## src/rtl/rat_ctrl.sv

```systemverilog
// rat_ctrl: front-end controller for the dual-read/single-write RAT SRAM.
// Clears the array after reset and on flush, blocks rename traffic while
// clearing, and forwards same-cycle write data to colliding reads because
// the SRAM returns the pre-write value for those.
module rat_ctrl #(
    parameter int unsigned            ADDRW  = 5,
    parameter int unsigned            DATAW  = 1,
    parameter logic [DATAW-1:0]       CLRVAL = '0
) (
    input  logic             clk,
    input  logic             rst,

    input  logic             flush_req,
    output logic             busy,

    input  logic             rd_req1,
    input  logic [ADDRW-1:0] rd_addr1,
    output logic             rd_valid1,
    output logic [DATAW-1:0] rd_data1,

    input  logic             rd_req2,
    input  logic [ADDRW-1:0] rd_addr2,
    output logic             rd_valid2,
    output logic [DATAW-1:0] rd_data2,

    input  logic             wr_req,
    input  logic [ADDRW-1:0] wr_addr,
    input  logic [DATAW-1:0] wr_data,
    output logic             ready,

    output logic             sram_rd_en1,
    output logic [ADDRW-1:0] sram_rd_addr1,
    input  logic [DATAW-1:0] sram_rd_data1,

    output logic             sram_rd_en2,
    output logic [ADDRW-1:0] sram_rd_addr2,
    input  logic [DATAW-1:0] sram_rd_data2,

    output logic             sram_wr_en,
    output logic [ADDRW-1:0] sram_wr_addr,
    output logic [DATAW-1:0] sram_wr_data
);

    localparam logic [0:0] ST_CLEAR = 1'b0;
    localparam logic [0:0] ST_IDLE  = 1'b1;

    logic [0:0]       state;
    logic [ADDRW-1:0] clr_cnt;

    logic             fwd1;
    logic             fwd2;
    logic [DATAW-1:0] fwd_data1;
    logic [DATAW-1:0] fwd_data2;

    logic             accept;
    logic             wr_acc;
    logic             hit1;
    logic             hit2;

    // Status is a pure function of state so no input can reach busy/ready.
    always_comb begin
        busy   = (state == ST_CLEAR);
        ready  = ~busy;
        accept = (state == ST_IDLE);
    end

    // SRAM pin drive: the clear sweep owns the write port while busy.
    always_comb begin
        wr_acc        = accept & wr_req;
        sram_rd_en1   = accept & rd_req1;
        sram_rd_addr1 = rd_addr1;
        sram_rd_en2   = accept & rd_req2;
        sram_rd_addr2 = rd_addr2;
        if (busy) begin
            sram_wr_en   = 1'b1;
            sram_wr_addr = clr_cnt;
            sram_wr_data = CLRVAL;
        end else begin
            sram_wr_en   = wr_req;
            sram_wr_addr = wr_addr;
            sram_wr_data = wr_data;
        end
    end

    // Read/write collision detection for the forwarding path.
    always_comb begin
        hit1 = sram_rd_en1 & wr_acc & (rd_addr1 == wr_addr);
        hit2 = sram_rd_en2 & wr_acc & (rd_addr2 == wr_addr);
    end

    // Clear-sweep FSM and sweep address counter.
    always_ff @(posedge clk or posedge rst) begin
        if (rst) begin
            state   <= ST_CLEAR;
            clr_cnt <= '0;
        end else begin
            case (state)
                ST_CLEAR: begin
                    clr_cnt <= clr_cnt + 1'b1;
                    if (clr_cnt == '1) begin
                        state <= ST_IDLE;
                    end
                end
                ST_IDLE: begin
                    if (flush_req) begin
                        state <= ST_CLEAR;
                    end
                end
                default: begin
                    state <= ST_CLEAR;
                end
            endcase
        end
    end

    // One-cycle read valid pipeline plus captured forwarding data.
    always_ff @(posedge clk or posedge rst) begin
        if (rst) begin
            rd_valid1 <= 1'b0;
            rd_valid2 <= 1'b0;
            fwd1      <= 1'b0;
            fwd2      <= 1'b0;
            fwd_data1 <= '0;
            fwd_data2 <= '0;
        end else begin
            rd_valid1 <= sram_rd_en1;
            rd_valid2 <= sram_rd_en2;
            fwd1      <= hit1;
            fwd2      <= hit2;
            if (hit1) begin
                fwd_data1 <= wr_data;
            end
            if (hit2) begin
                fwd_data2 <= wr_data;
            end
        end
    end

    // Result select: forwarded write data wins over the stale SRAM value.
    always_comb begin
        rd_data1 = fwd1 ? fwd_data1 : sram_rd_data1;
        rd_data2 = fwd2 ? fwd_data2 : sram_rd_data2;
    end

endmodule
```

## config.mk

```make
export PLATFORM = ihp-sg13g2
export DESIGN_NAME = rat_ctrl
export DESIGN_NICKNAME = d
export VERILOG_FILES = /design/src/rtl/rat_ctrl.sv
export SDC_FILE = /design/constraint.sdc
export NUM_CORES = 1
export LEC_CHECK = 0
export BUFFER_PORTS_ARGS = -buffer_cell sg13g2_buf_2
export CORE_AREA = 22 22 85 88
export DETAILED_ROUTE_END_ITERATION = 7
export DIE_AREA = 0 0 107 110
export REMOVE_ABC_BUFFERS = 1
export SYNTH_ARGS = -nofsm -noshare
export SYNTH_HDL_FRONTEND = slang
export SYNTH_SLANG_ARGS = --single-unit
```

## constraint.sdc

```tcl
create_clock -name clk -period 1 [get_ports clk]
set_clock_uncertainty 0.15 [all_clocks]
set_input_delay 0 -clock clk [delete_from_list [all_inputs] [get_ports clk]]
set_output_delay 0 -clock clk [all_outputs]
set_load 0.005 [all_outputs]
```

# Word level (Yosys, flattened, before mapping)
# Index checks and enable logic that the tools add are counted.
totals:
  in_bits: 24
  latch_bits: 0
  mem_bits_ro: 0
  output_inout_bits: 25
  word_cells: 28
  mem_bits_rw: 0
  memories: 0
  regBits: 12
op_classes:
  div: 0
  n_mux: 8
  n_eq_ne: 3
  multipliers: 0
  n_reduce_logical: 0
  bitwise: 8
  n_addsub: 1
  shift: 0
  magnitude_cmp: 0
ops:
  columns: ["op", "n"]
  rows:
  - ["$eq 5x5->1", 2]
  - ["$and 1x1->1", 7]
  - ["$mux 1", 6]
  - ["$add 5x1->5 const B", 1]
  - ["$eq 5x5->1 const B", 1]
  - ["$mux 5", 1]
  - ["$pmux 1 s2", 1]
  - ["$not 1->1", 1]

# Longest topological paths before layout
# Gate-level depths: netlist (run 1).
depth:
  ltp_word: 3
  mapped_depth: 4
  mapped_depth_nobuf: 4

# Worst setup path after synthesis (run 1)
# No wires, ideal clock.
synth_timing:
  path_type: "register to register"
  startpoint: "register clr_cnt[0]"
  endpoint: "register clr_cnt[4]"
  arrival_ns: 0.647
  n_path_buf: 0
  setup_slack_ns: 0.079
  path_stages_with_launch: 4
  required_time_ns: 0.727
  setup_time_ns: 0.123
  synth_period_minus_slack_ns: 0.921
  path_cell_list: "dfrbpq_1 > nor2b_1 > and4_1 > xor2_1"
synth_between:
  elab_chain_len: 1
synth_rtl:
  columns: ["item", "line_no", "rtl"]
  rows:
  - ["start: declaration", "48", "logic [ADDRW-1:0] clr_cnt;"]
  - ["start signal: assignment", "99", "clr_cnt <= clr_cnt + 1'b1;"]
  - ["$add 5x1->5", "99", null]
# No other way between the ends.
# A chain may end at the register's enable or synchronous reset.

# Worst setup path after layout (run 1)
layout_timing:
  startpoint: "input port wr_addr[3]"
  endpoint: "register fwd_data2"
layout_between:
  elab_chain_len: 2
layout_rtl:
  columns: ["item", "line_no", "rtl"]
  rows:
  - ["start: declaration", "27", "input logic [ADDRW-1:0] wr_addr,"]
  - ["$eq 5x5->1", "88", "hit2 = sram_rd_en2 & wr_acc & (rd_addr2 == wr_addr);"]
  - ["$and 1x1->1", "88", null]
  - ["via hit2", "58", "logic hit2;"]
  - ["end signal: assignment", "134", "fwd_data2 <= wr_data;"]
  - ["end: declaration", "53", "logic [DATAW-1:0] fwd_data2;"]
# The timed path passes the listed nets, and every way through them passes these cells.

==> results of run 1 <==
[through the flow]
stage	setup WS, ps	cell area, um2	instances
after floorplan	-36.80	1125	53
after global placement	10.78	1606	107
after detailed placement	-14.42	1606	107
after CTS	5.822	1901	126
after global routing	4.702	1907	126
final	22.87	1907	126
[power groups by stage]
| stage | Clock, mW | Combinational (mW) | Sequential [mW] |
|---|---|---|---|
| floorplan | 0 | 0.222 | 0.881 |
| global placement | 0 | 0.448 | 0.890 |
| detailed placement | 0 | 0.455 | 0.894 |
| CTS | 0.164 | 0.500 | 0.881 |
| global route | 0.184 | 0.542 | 0.888 |
| finish | 0.156 | 0.501 | 0.881 |
[what timing repair did]
action | 4_1_cts | 5_1_grt
endpoints found under the hold margin | 17 | 1
setup endpoints to repair | 3 | 6
pin swaps | 0 | 1
gates resized for setup | 2 | 3
[cell usage after synthesis]
master | count | area share, %
inv_1 | 4 | 1.8
nand3_1 | 1 | 0.75
nor4_1 | 2 | 1.8
nor2b_1 | 1 | 0.75
mux2_1 | 7 | 11
and4_1 | 3 | 3.6
dfrbpq_1 | 12 | 49
nand2b_1 | 1 | 0.75
nand2_1 | 1 | 0.60
mux2_2 | 1 | 1.7
a21o_1 | 1 | 1.1
xor2_1 | 10 | 12
a22oi_1 | 1 | 0.90
buf_1 | 11 | 6.6
xnor2_1 | 5 | 6.0
and2_1 | 3 | 2.3
[final cells by class]
| type | count | area share, % |
|---|---|---|
| repair buffers | 70 | 39.49 |
| multi-input cells | 37 | 27.02 |
| clock buffers | 3 | 1.427 |
| inverters | 4 | 1.142 |
| flip-flops and latches | 12 | 30.92 |
[layer usage]
metal | GRT usage, % | vias to the layer above | part of all wire [%]
Metal5 | 0 | - | 0
Metal4 | 0 | 0 | 1.9
Metal3 | 5.701 | 8 | 39
Metal2 | 12.38 | 301 | 59
Metal1 | - | 336 | -
[cell families (layout without fill, tap and decap cells)]
family | Yosys count | in the layout
flops | 12 | 12
mux | 8 | 8
simple gates | 12 | 12
buf+inv | 15 | 77
compound gates | 2 | 2
xor+xnor | 15 | 15
[worst min-delay path, delay by kind of cell]
family / cells / cell delay, ps
simple gates: 2 / 140
xor+xnor: 1 / 70
buf+inv: 1 / 60
[worst max-delay path by stage]
stage	from	to	slack (ps)
finish	wr_addr[3]	fwd_data2	20
global placement	wr_addr[0]	fwd_data2	10
CTS	ready	sram_wr_addr[3]	6
detailed placement	wr_addr[0]	fwd_data2	-10
global route	ready	fwd_data2	5
floorplan	ready	fwd_data1	-40
[registers in the layout (all words and copies together) (netlist names)]
register and flops:
fwd_data1 1, rd_valid1 1, ready 1, rd_valid2 1
clr_cnt 5, fwd1 1, fwd2 1, fwd_data2 1
[placed cells by master (no fill, tap or decap)]
cell | Yosys | routed
a22oi_1 | 1 | 1
nand3_1 | 1 | 1
nand2_1 | 1 | 1
buf_1 | 11 | 2
xnor2_1 | 5 | 5
xor2_1 | 10 | 10
dlygate4sd3_1 | 0 | 16
mux2_2 | 1 | 1
and2_1 | 3 | 3
nor2b_1 | 1 | 1
and4_1 | 3 | 3
mux2_1 | 7 | 7
a21o_1 | 1 | 1
buf_4 | 0 | 1
inv_1 | 4 | 4
dfrbpq_2 | 0 | 1
buf_2 | 0 | 54
nand2b_1 | 1 | 1
dfrbpq_1 | 12 | 11
nor4_1 | 2 | 2
==> flow_summary.json, run 1 <==
{
  "p_per_area_nw_per_um2": 806.8,
  "avgViaCountPerCell": 5.119,
  "synth_cell_types": 16,
  "end_kind": "flop",
  "worstSetupPathType": "input port to flop",
  "root_buffer": "buf_2",
  "p_leak_nw": 150.5,
  "overflow": 0,
  "max_freq_mhz": 1023,
  "ys_seq_area_share_pct": 48.80,
  "clkTransAtPathRegs_ps": 70,
  "drt-total-wl_mm": 3.678,
  "clk_latency_ps": 170,
  "wl_metal2_mm": 2.154,
  "clock_sinks": 12,
  "whs_path_depth": 4,
  "intPower_mw": 1.188,
  "cts_buffer_depth": 2,
  "hp-start": "rd_addr1[4]",
  "synth.avg_cell_area_um2": 18.82,
  "setup-violations-final": 0,
  "worst_pin_slew_ps": 218.2,
  "critPathSlowestCell": "dlygate4sd3_1",
  "maxSlewViolCount": 0,
  "ys.warnings.count": 1,
  "drive_above_1_share_pct": 45.24,
  "core_region_area_um2": 4041,
  "critPathMaxStageDelay_ps": 390,
  "grt_max_degree": 9,
  "initialDrtViolationCount": 29,
  "rsz0062_at_grt": "false",
  "synth_comb_area_leader": "XOR/XNOR gates",
  "cts_max_level": 1,
  "critPathBufInv": 2,
  "hold_viol_final": 1,
  "multi_input_area_um2": 515.3,
  "whs_endpoint": "fwd1",
  "postSynthCellCount": 64,
  "pwr-share-seq_pct": 57.2,
  "die_h_um": 110,
  "reg2reg_depth": 3,
  "diodes": 0,
  "die_area_um2": 11770,
  "netlist_area_um2": 1205,
  "status": "finished, violations left",
  "slew-limit-headroom_pct": 91.30,
  "dp_hpwl_mm": 2.873,
  "postCtsSetupBuffers": 0,
  "netSwitchingFraction_pct": 22.80,
  "ir_worst_vdd_mv": 6.272,
  "grt_first_pass_wirelength_mm": 5.176,
  "postCtsHoldBufs": 16,
  "wl_per_cell_um": 29.19,
  "cp.arrival_ps": 890,
  "remaining_drc_errors": 0,
  "cp_max_fo": 3,
  "dr_wl_metal3_mm": 1.452,
  "gp_congestion": 0.5404,
  "total_power_mw": 1.539,
  "cp-start-kind": "input port",
  "clkPwrFrac_pct": 10.2,
  "layout_min_cycle_time_ps": 977.1,
  "wl_metal4_um": 71,
  "cp_top_family": "buffers and inverters",
  "vias": 645,
  "tns_ps": 0,
  "synth_simple_gate_area_share_pct": 10.54,
  "start_util_pct": 29.82,
  "area.growth.synth_to_final_pct": 58.28,
  "numPortBuffers": 48,
  "crit_cells": 5,
  "final.period_utilization_pct": 97.71,
  "fillers": 228,
  "synthMuxAreaShare_pct": 12.20,
  "first_global_vias": 641,
  "rows": 17,
  "fp.dieW_um": 107,
  "fanout_violations": 0,
  "synth_compound_area_share_pct": 1.955,
  "cts_tree": "built",
  "hold_path.class": "input port to flop",
  "synth_xor_xnor_area_share_pct": 18.07,
  "grt_antenna_before_repair": 0,
  "cts_made_buffers": 3,
  "failed_checks": "hold timing",
  "antenna_left": 0,
  "combinationalPowerShare_pct": 32.6,
  "utilization_pct": 47.19,
  "drv_cap": 0,
  "nets": 152,
  "grt_usage_pct": 4.331,
  "dr.pass1.iters": 4,
  "ys_ff_latch": 12,
  "timing.rr.end": "fwd_data2",
  "seqCellArea_um2": 589.7,
  "r2r-start": "ready",
  "required_ps": 910,
  "ff2ff_setup_slack_ps": 60,
  "timing.hold.ws_ps": -10.68,
  "taps": 0,
  "io_pins": 49,
  "p_sw_uw": 350.7,
  "path_cells": "buf_2 -> dlygate4sd3_1 -> xnor2_1 -> and4_1 -> mux2_1"
}
Note: power is estimated with default switching activity, not from simulation.
==> run 2: changes to the inputs <==
- ABC_AREA: unset -> 1
- BUFFER_PORTS_ARGS: -buffer_cell sg13g2_buf_2 -> -buffer_cell sg13g2_buf_1
- CORE_AREA: 22 22 85 88 -> unset
- CORE_MARGIN: unset -> 22
- CORE_UTILIZATION: unset -> 35
- DIE_AREA: 0 0 107 110 -> unset
==> run 2 against run 1 <==
Effect of this change: the flow now finishes without violations; non-clock buffer count is 2 lower; design area up 6.7%; highest routed layer unchanged; area after synthesis grew 21%; largest cell class unchanged; flip-flop and latch count unchanged; largest power group unchanged; core utilization rose by 5.1 points; register-to-register slack barely moved; clock power is 5% lower; power rose by 3.6%; sequential power increased by 2.7%; global-route usage up 0.092 points; count of clock-buffer cells in the layout unchanged; via count grew 19%.
==> flow_summary.json, run 2 <==
{
  "status": "completed",
  "drt-total-wl_mm": 3.592,
  "taps": 0,
  "slew-limit-headroom_pct": 92.12,
  "diodes": 0,
  "cp_max_fo": 3,
  "first_global_vias": 806,
  "cts_max_level": 1,
  "max_freq_mhz": 1022,
  "root_buffer": "buf_2",
  "gp_congestion": 0.5305,
  "whs_path_depth": 5,
  "synth_cell_types": 21,
  "wl_metal2_mm": 2.157,
  "final_area_um2": 2034,
  "grt_max_degree": 9,
  "ys_top_cells_by_area": "dfrbpq_1 40%, xnor2_1 13%, nand2_1 8.0%",
  "hold_path.class": "input port to flop",
  "largest_register_ffs": 5,
  "worstSetupPathType": "input port to flop",
  "remaining_drc_errors": 0,
  "fanout_violations": 0,
  "end_kind": "flop",
  "synth.avg_cell_area_um2": 14.83,
  "vias": 770,
  "start_util_pct": 37.36,
  "dp_slack_ps": 55.77,
  "nets": 184,
  "layout_common_cells": "47 x buf_1, 18 x dlygate4sd3_1, 16 x nand2_1",
  "setup-violations-final": 0,
  "p_per_area_nw_per_um2": 784.0,
  "io_pins": 49,
  "cts_tree": "built",
  "grt_usage_pct": 4.423,
  "ys_seq_area_share_pct": 40.45,
  "core_region_area_um2": 3890,
  "grt_antenna_before_repair": 0,
  "final_common_cell": "buf_1",
  "wl_metal4_um": 40,
  "netlist_area_um2": 1453,
  "dr.pass1.iters": 4,
  "post_dp_cell_area_um2": 1709,
  "top_layer_used": "Metal4",
  "initialDrtViolationCount": 51,
  "postCtsSetupBuffers": 0,
  "grt_first_pass_wirelength_mm": 5.652,
  "area.growth.synth_to_final_pct": 39.95,
  "required_ps": 900,
  "synth_most_common_cell": "nand2_1",
  "clk_latency_ps": 160,
  "clkTransAtPathRegs_ps": 60,
  "ys_ff_latch": 12,
  "clock_sinks": 12,
  "ir_worst_vdd_mv": 5.496,
  "synth_top_area_cell": "dfrbpq_1",
  "drive_above_1_share_pct": 12.03,
  "rows": 16,
  "hold_viol_final": 0,
  "overflow": 0,
  "rsz0062_at_grt": "true",
  "numPortBuffers": 48,
  "layout_min_cycle_time_ps": 978.8,
  "ys.warnings.count": 1,
  "fp.dieW_um": 108.4,
  "cts_buffer_depth": 2,
  "cp.arrival_ps": 880,
  "avgViaCountPerCell": 4.873,
  "dr_wl_metal3_mm": 1.394,
  "setup_ws_ps": 21.24,
  "cp-start-kind": "input port",
  "antenna_left": 0,
  "reg2reg_depth": 5,
  "drv_cap": 0,
  "netlist.area_leader.share_pct": 40.45,
  "postSynthCellCount": 98,
  "synthTopCellsByCount": "16 x nand2_1, 14 x inv_1, 13 x xnor2_1",
  "timing.hold.ws_ps": 26.05,
  "ys.flop_type": "dfrbpq_1",
  "top_register": "clr_cnt",
  "p_leak_nw": 125.8,
  "die_area_um2": 11760,
  "worst_pin_slew_ps": 197.6,
  "final.period_utilization_pct": 97.88,
  "maxSlewViolCount": 0,
  "cts_made_buffers": 3,
  "die_h_um": 108.4,
  "wl_per_cell_um": 22.73
}
-- run 2: cell count changes after synthesis, moves of 3 or more --
cell and change:
nand2_2 +4, xor2_1 -8, o21ai_1 +5, and4_1 -3, xnor2_1 +8, nand2_1 +15
inv_1 +10, nor2_2 +4, mux2_1 -5, and2_1 -3
-- run 2: path summary, 6_finish.rpt --
path                       slack, ps  startpoint    endpoint
max in group asynchronous        490         rst   rd_valid1
min reg2reg                      150   fwd_data2   fwd_data2
min                               30  wr_addr[2]        fwd2
min in group asynchronous         40         rst       ready
max                               20  wr_addr[3]   fwd_data2
max reg2reg                       70       ready  clr_cnt[3]
-- run 2: timing repair --
item / in CTS / in global routing
endpoints found under the setup margin: 1 / 3
pin swaps: 0 / 1
endpoints found under the hold margin: 10 / 0
gates resized for setup: 2 / 1
hold buffers: 18 / 0
-- run 2: kinds of logic (layout without fill, tap and decap cells) --
group	count (synthesis)	in the layout	share of synthesized area [%]
simple gates	34	34	20.73
buf+inv	26	86	14.61
xor+xnor	15	15	14.98
flops	12	12	40.45
compound gates	8	8	5.361
mux	3	3	3.870
-- run 2: cell type report --
class | instances | area [um2]
timing repair buffer | 68 | 662.3
inverter | 15 | 94.35
clock buffer | 3 | 27.22
sequential | 12 | 589.7
multi-input combinational | 60 | 660.4
fill | 239 | 1856
-- run 2: power by group --
group	switching (mW)	total, mW	internal (mW)
Clock	0.0878	0.148	0.0599
Combinational	0.262	0.541	0.280
Sequential	0.0706	0.905	0.835
Total	0.420	1.59	1.17
-- run 2: routing by layer --
layer	up-vias	track usage, %
Metal5	-	0
Metal4	0	0
Metal3	8	6.563
Metal2	338	11.81
Metal1	424	-
-- run 2: worst max-delay path, stage by stage --
cell and delay [ps]:
dlygate4sd3_1 360, buf_1 100, xnor2_1 130, nand2_1 90, nor2_2 70, nand2_1 50, nand2_1 40, nand2_1 40
-- run 2: metrics by stage --
step                      util (%)  instances  TNS, ps  total power [mW]
after floorplan                  -         87   -11.89             1.193
after global placement       43.94        138        0             1.402
after detailed placement     43.94        138        0             1.412
after CTS                    52.29        159        0             1.601
after global routing         52.29        158   -9.002             1.687
final                        52.29        158        0             1.595
==> run 3: changes to the inputs <==
- PLACE_DENSITY: unset -> 0.7
- REMOVE_ABC_BUFFERS: 1 -> unset
==> run 3 against run 2 <==
Effect of this change: sequential share of layout area shrank 0.61 points; combinational power grew 9.4%; clock power grew 4%; routed wire length grew 5.7%; critical endpoint is now fwd_data1; largest cell class unchanged; register-to-register slack is essentially flat; critical path depth shrank 1; cell count grew 0.63%; first-iteration DRC count shrank 22%; global-route usage grew 0.22 points; non-clock buffer count grew 1; design area grew 2.1%; core utilization grew 1.1 points.
==> flow_summary.json, run 3 (synthesized netlist as in run 2, its figures left out) <==
{
  "status": "completed",
  "p_per_area_nw_per_um2": 787.3,
  "slew-limit-headroom_pct": 93.76,
  "post_dp_cell_area_um2": 1724,
  "combinationalPowerShare_pct": 36.2,
  "final_common_cell": "buf_1",
  "end_kind": "flop",
  "largest_register_ffs": 5,
  "cts_buffer_depth": 2,
  "drv_cap": 0,
  "r2r-start": "ready",
  "root_buffer": "buf_2",
  "diodes": 0,
  "syn-num-nets": 122,
  "cts_tree": "built",
  "ff2ff_setup_slack_ps": 60,
  "cts_made_buffers": 3,
  "cp_max_fo": 4,
  "maxSlewViolCount": 0,
  "nets": 185,
  "grt_max_degree": 9,
  "die_h_um": 108.4,
  "ir_worst_vdd_mv": 5.587,
  "dr.pass1.iters": 4,
  "reg2reg_depth": 6,
  "avgViaCountPerCell": 4.893,
  "layout_common_cells": "46 x buf_1, 19 x dlygate4sd3_1, 16 x nand2_1",
  "whs_endpoint": "fwd2",
  "drive_above_1_share_pct": 12.58,
  "hold_viol_final": 0,
  "required_ps": 910,
  "clkTransAtPathRegs_ps": 70,
  "clkPwrFrac_pct": 9.4,
  "final_area_um2": 2077,
  "wl_per_cell_um": 23.88,
  "worst_pin_slew_ps": 156.6,
  "vias": 778,
  "critPathMaxStageDelay_ps": 420,
  "path_cells": "dlygate4sd3_1 -> xnor2_1 -> nand2_1 -> nor2_2 -> nand2_2 -> nand2_2 -> nand2_1",
  "max_freq_mhz": 1044,
  "grt_first_pass_wirelength_mm": 5.846,
  "worstSetupPathType": "input port to flop",
  "rows": 16,
  "cp_top_family": "buffers and inverters",
  "dp_hpwl_mm": 3.099,
  "core_region_area_um2": 3890,
  "clock_sinks": 12,
  "clk_latency_ps": 160,
  "setup-violations-final": 0,
  "intPower_mw": 1.209,
  "initialDrtViolationCount": 40,
  "taps": 0,
  "numPortBuffers": 48,
  "critPathBufInv": 1,
  "final.period_utilization_pct": 95.82,
  "drt-total-wl_mm": 3.797,
  "grt_usage_pct": 4.647,
  "grt_antenna_before_repair": 0,
  "fanout_violations": 0,
  "start_util_pct": 37.36,
  "gp_congestion": 0.5499,
  "hp-start": "wr_addr[2]",
  "critPathSlowestCell": "dlygate4sd3_1",
  "first_global_vias": 811,
  "netSwitchingFraction_pct": 26.09,
  "layout_min_cycle_time_ps": 958.2,
  "io_pins": 49,
  "dp.cells": 138,
  "hold_path.class": "input port to flop",
  "finalNonFillerCells": 159,
  "top_register": "clr_cnt",
  "cp-start-kind": "input port",
  "p_sw_uw": 426.8,
  "area.growth.synth_to_final_pct": 42.95,
  "cts_max_level": 1,
  "antenna_left": 0,
  "timing.rr.end": "fwd_data2",
  "fp.dieW_um": 108.4,
  "pwr-share-seq_pct": 54.4,
  "overflow": 0,
  "p_leak_nw": 125.1,
  "whs_path_depth": 4,
  "die_area_um2": 11760,
  "cp.arrival_ps": 870,
  "remaining_drc_errors": 0
}
run 3: worst max-delay path by stage:
| stage | startpoint | endpoint | slack, ps | cells after the start |
|---|---|---|---|---|
| after floorplan | ready | fwd_data1 | 100 | 6 |
| after CTS | ready | sram_wr_addr[1] | 7 | 4 |
| final | wr_addr[0] | fwd_data1 | 40 | 7 |
| after detailed placement | ready | fwd_data1 | 70 | 6 |
| after global placement | ready | fwd_data1 | 110 | 6 |
| after global routing | wr_addr[0] | fwd_data1 | -20 | 7 |
run 3: metrics by stage:
stage                     TNS [ps]  hold WS, ps  setup WS (ps)  utilization [%]  power, mW
after floorplan                  0       -96.54          98.20                -      1.245
after global placement           0       -7.573          113.0            44.31      1.418
after detailed placement         0       -10.20          70.44            44.31      1.431
after CTS                        0        9.834          7.180            53.26      1.633
after global routing        -16.92        30.05         -16.92            53.40      1.739
final                            0        12.80          41.77            53.40      1.636
run 3: worst register-to-register path, delay by kind of cell, from the launching register on:
kind / cells / stage delay, ps
buffers and inverters: 1 / 90
and+or+nand+nor: 5 / 380
DFF: 1 / 210
run 3: area by class of cell:
cell class | count | area (um2)
inverters | 15 | 94.35
clock buffers | 3 | 27.22
multi-input cells | 60 | 656.8
fillers | 230 | 1813
flip-flops and latches | 12 | 589.7
repair buffers | 69 | 709.4
run 3: power groups by stage:
| stage | Clock, mW | Combinational [mW] | Sequential [mW] |
|---|---|---|---|
| final | 0.154 | 0.592 | 0.890 |
| after global routing | 0.175 | 0.664 | 0.900 |
| after CTS | 0.157 | 0.583 | 0.892 |
| after detailed placement | 0 | 0.523 | 0.908 |
| after global placement | 0 | 0.515 | 0.902 |
| after floorplan | 0 | 0.351 | 0.894 |
run 3: per-layer routing:
| layer | GRT usage [%] | vias up | routed length (um) | part of all wire [%] |
|---|---|---|---|---|
| Metal2 | 12.54 | 340 | 2156 | 57 |
| Metal5 | 0 | - | 0 | 0 |
| Metal4 | 0 | 0 | 65 | 1.7 |
| Metal1 | - | 424 | - | - |
| Metal3 | 6.803 | 14 | 1575 | 41 |
run 3: what timing repair did:
item                                   4_1_cts  5_1_grt
endpoints found under the hold margin       18        0
setup buffers                                1        1
setup endpoints to repair                    3        5
hold buffers                                19        0
gates resized for setup                      2        4
pin swaps                                    0        2
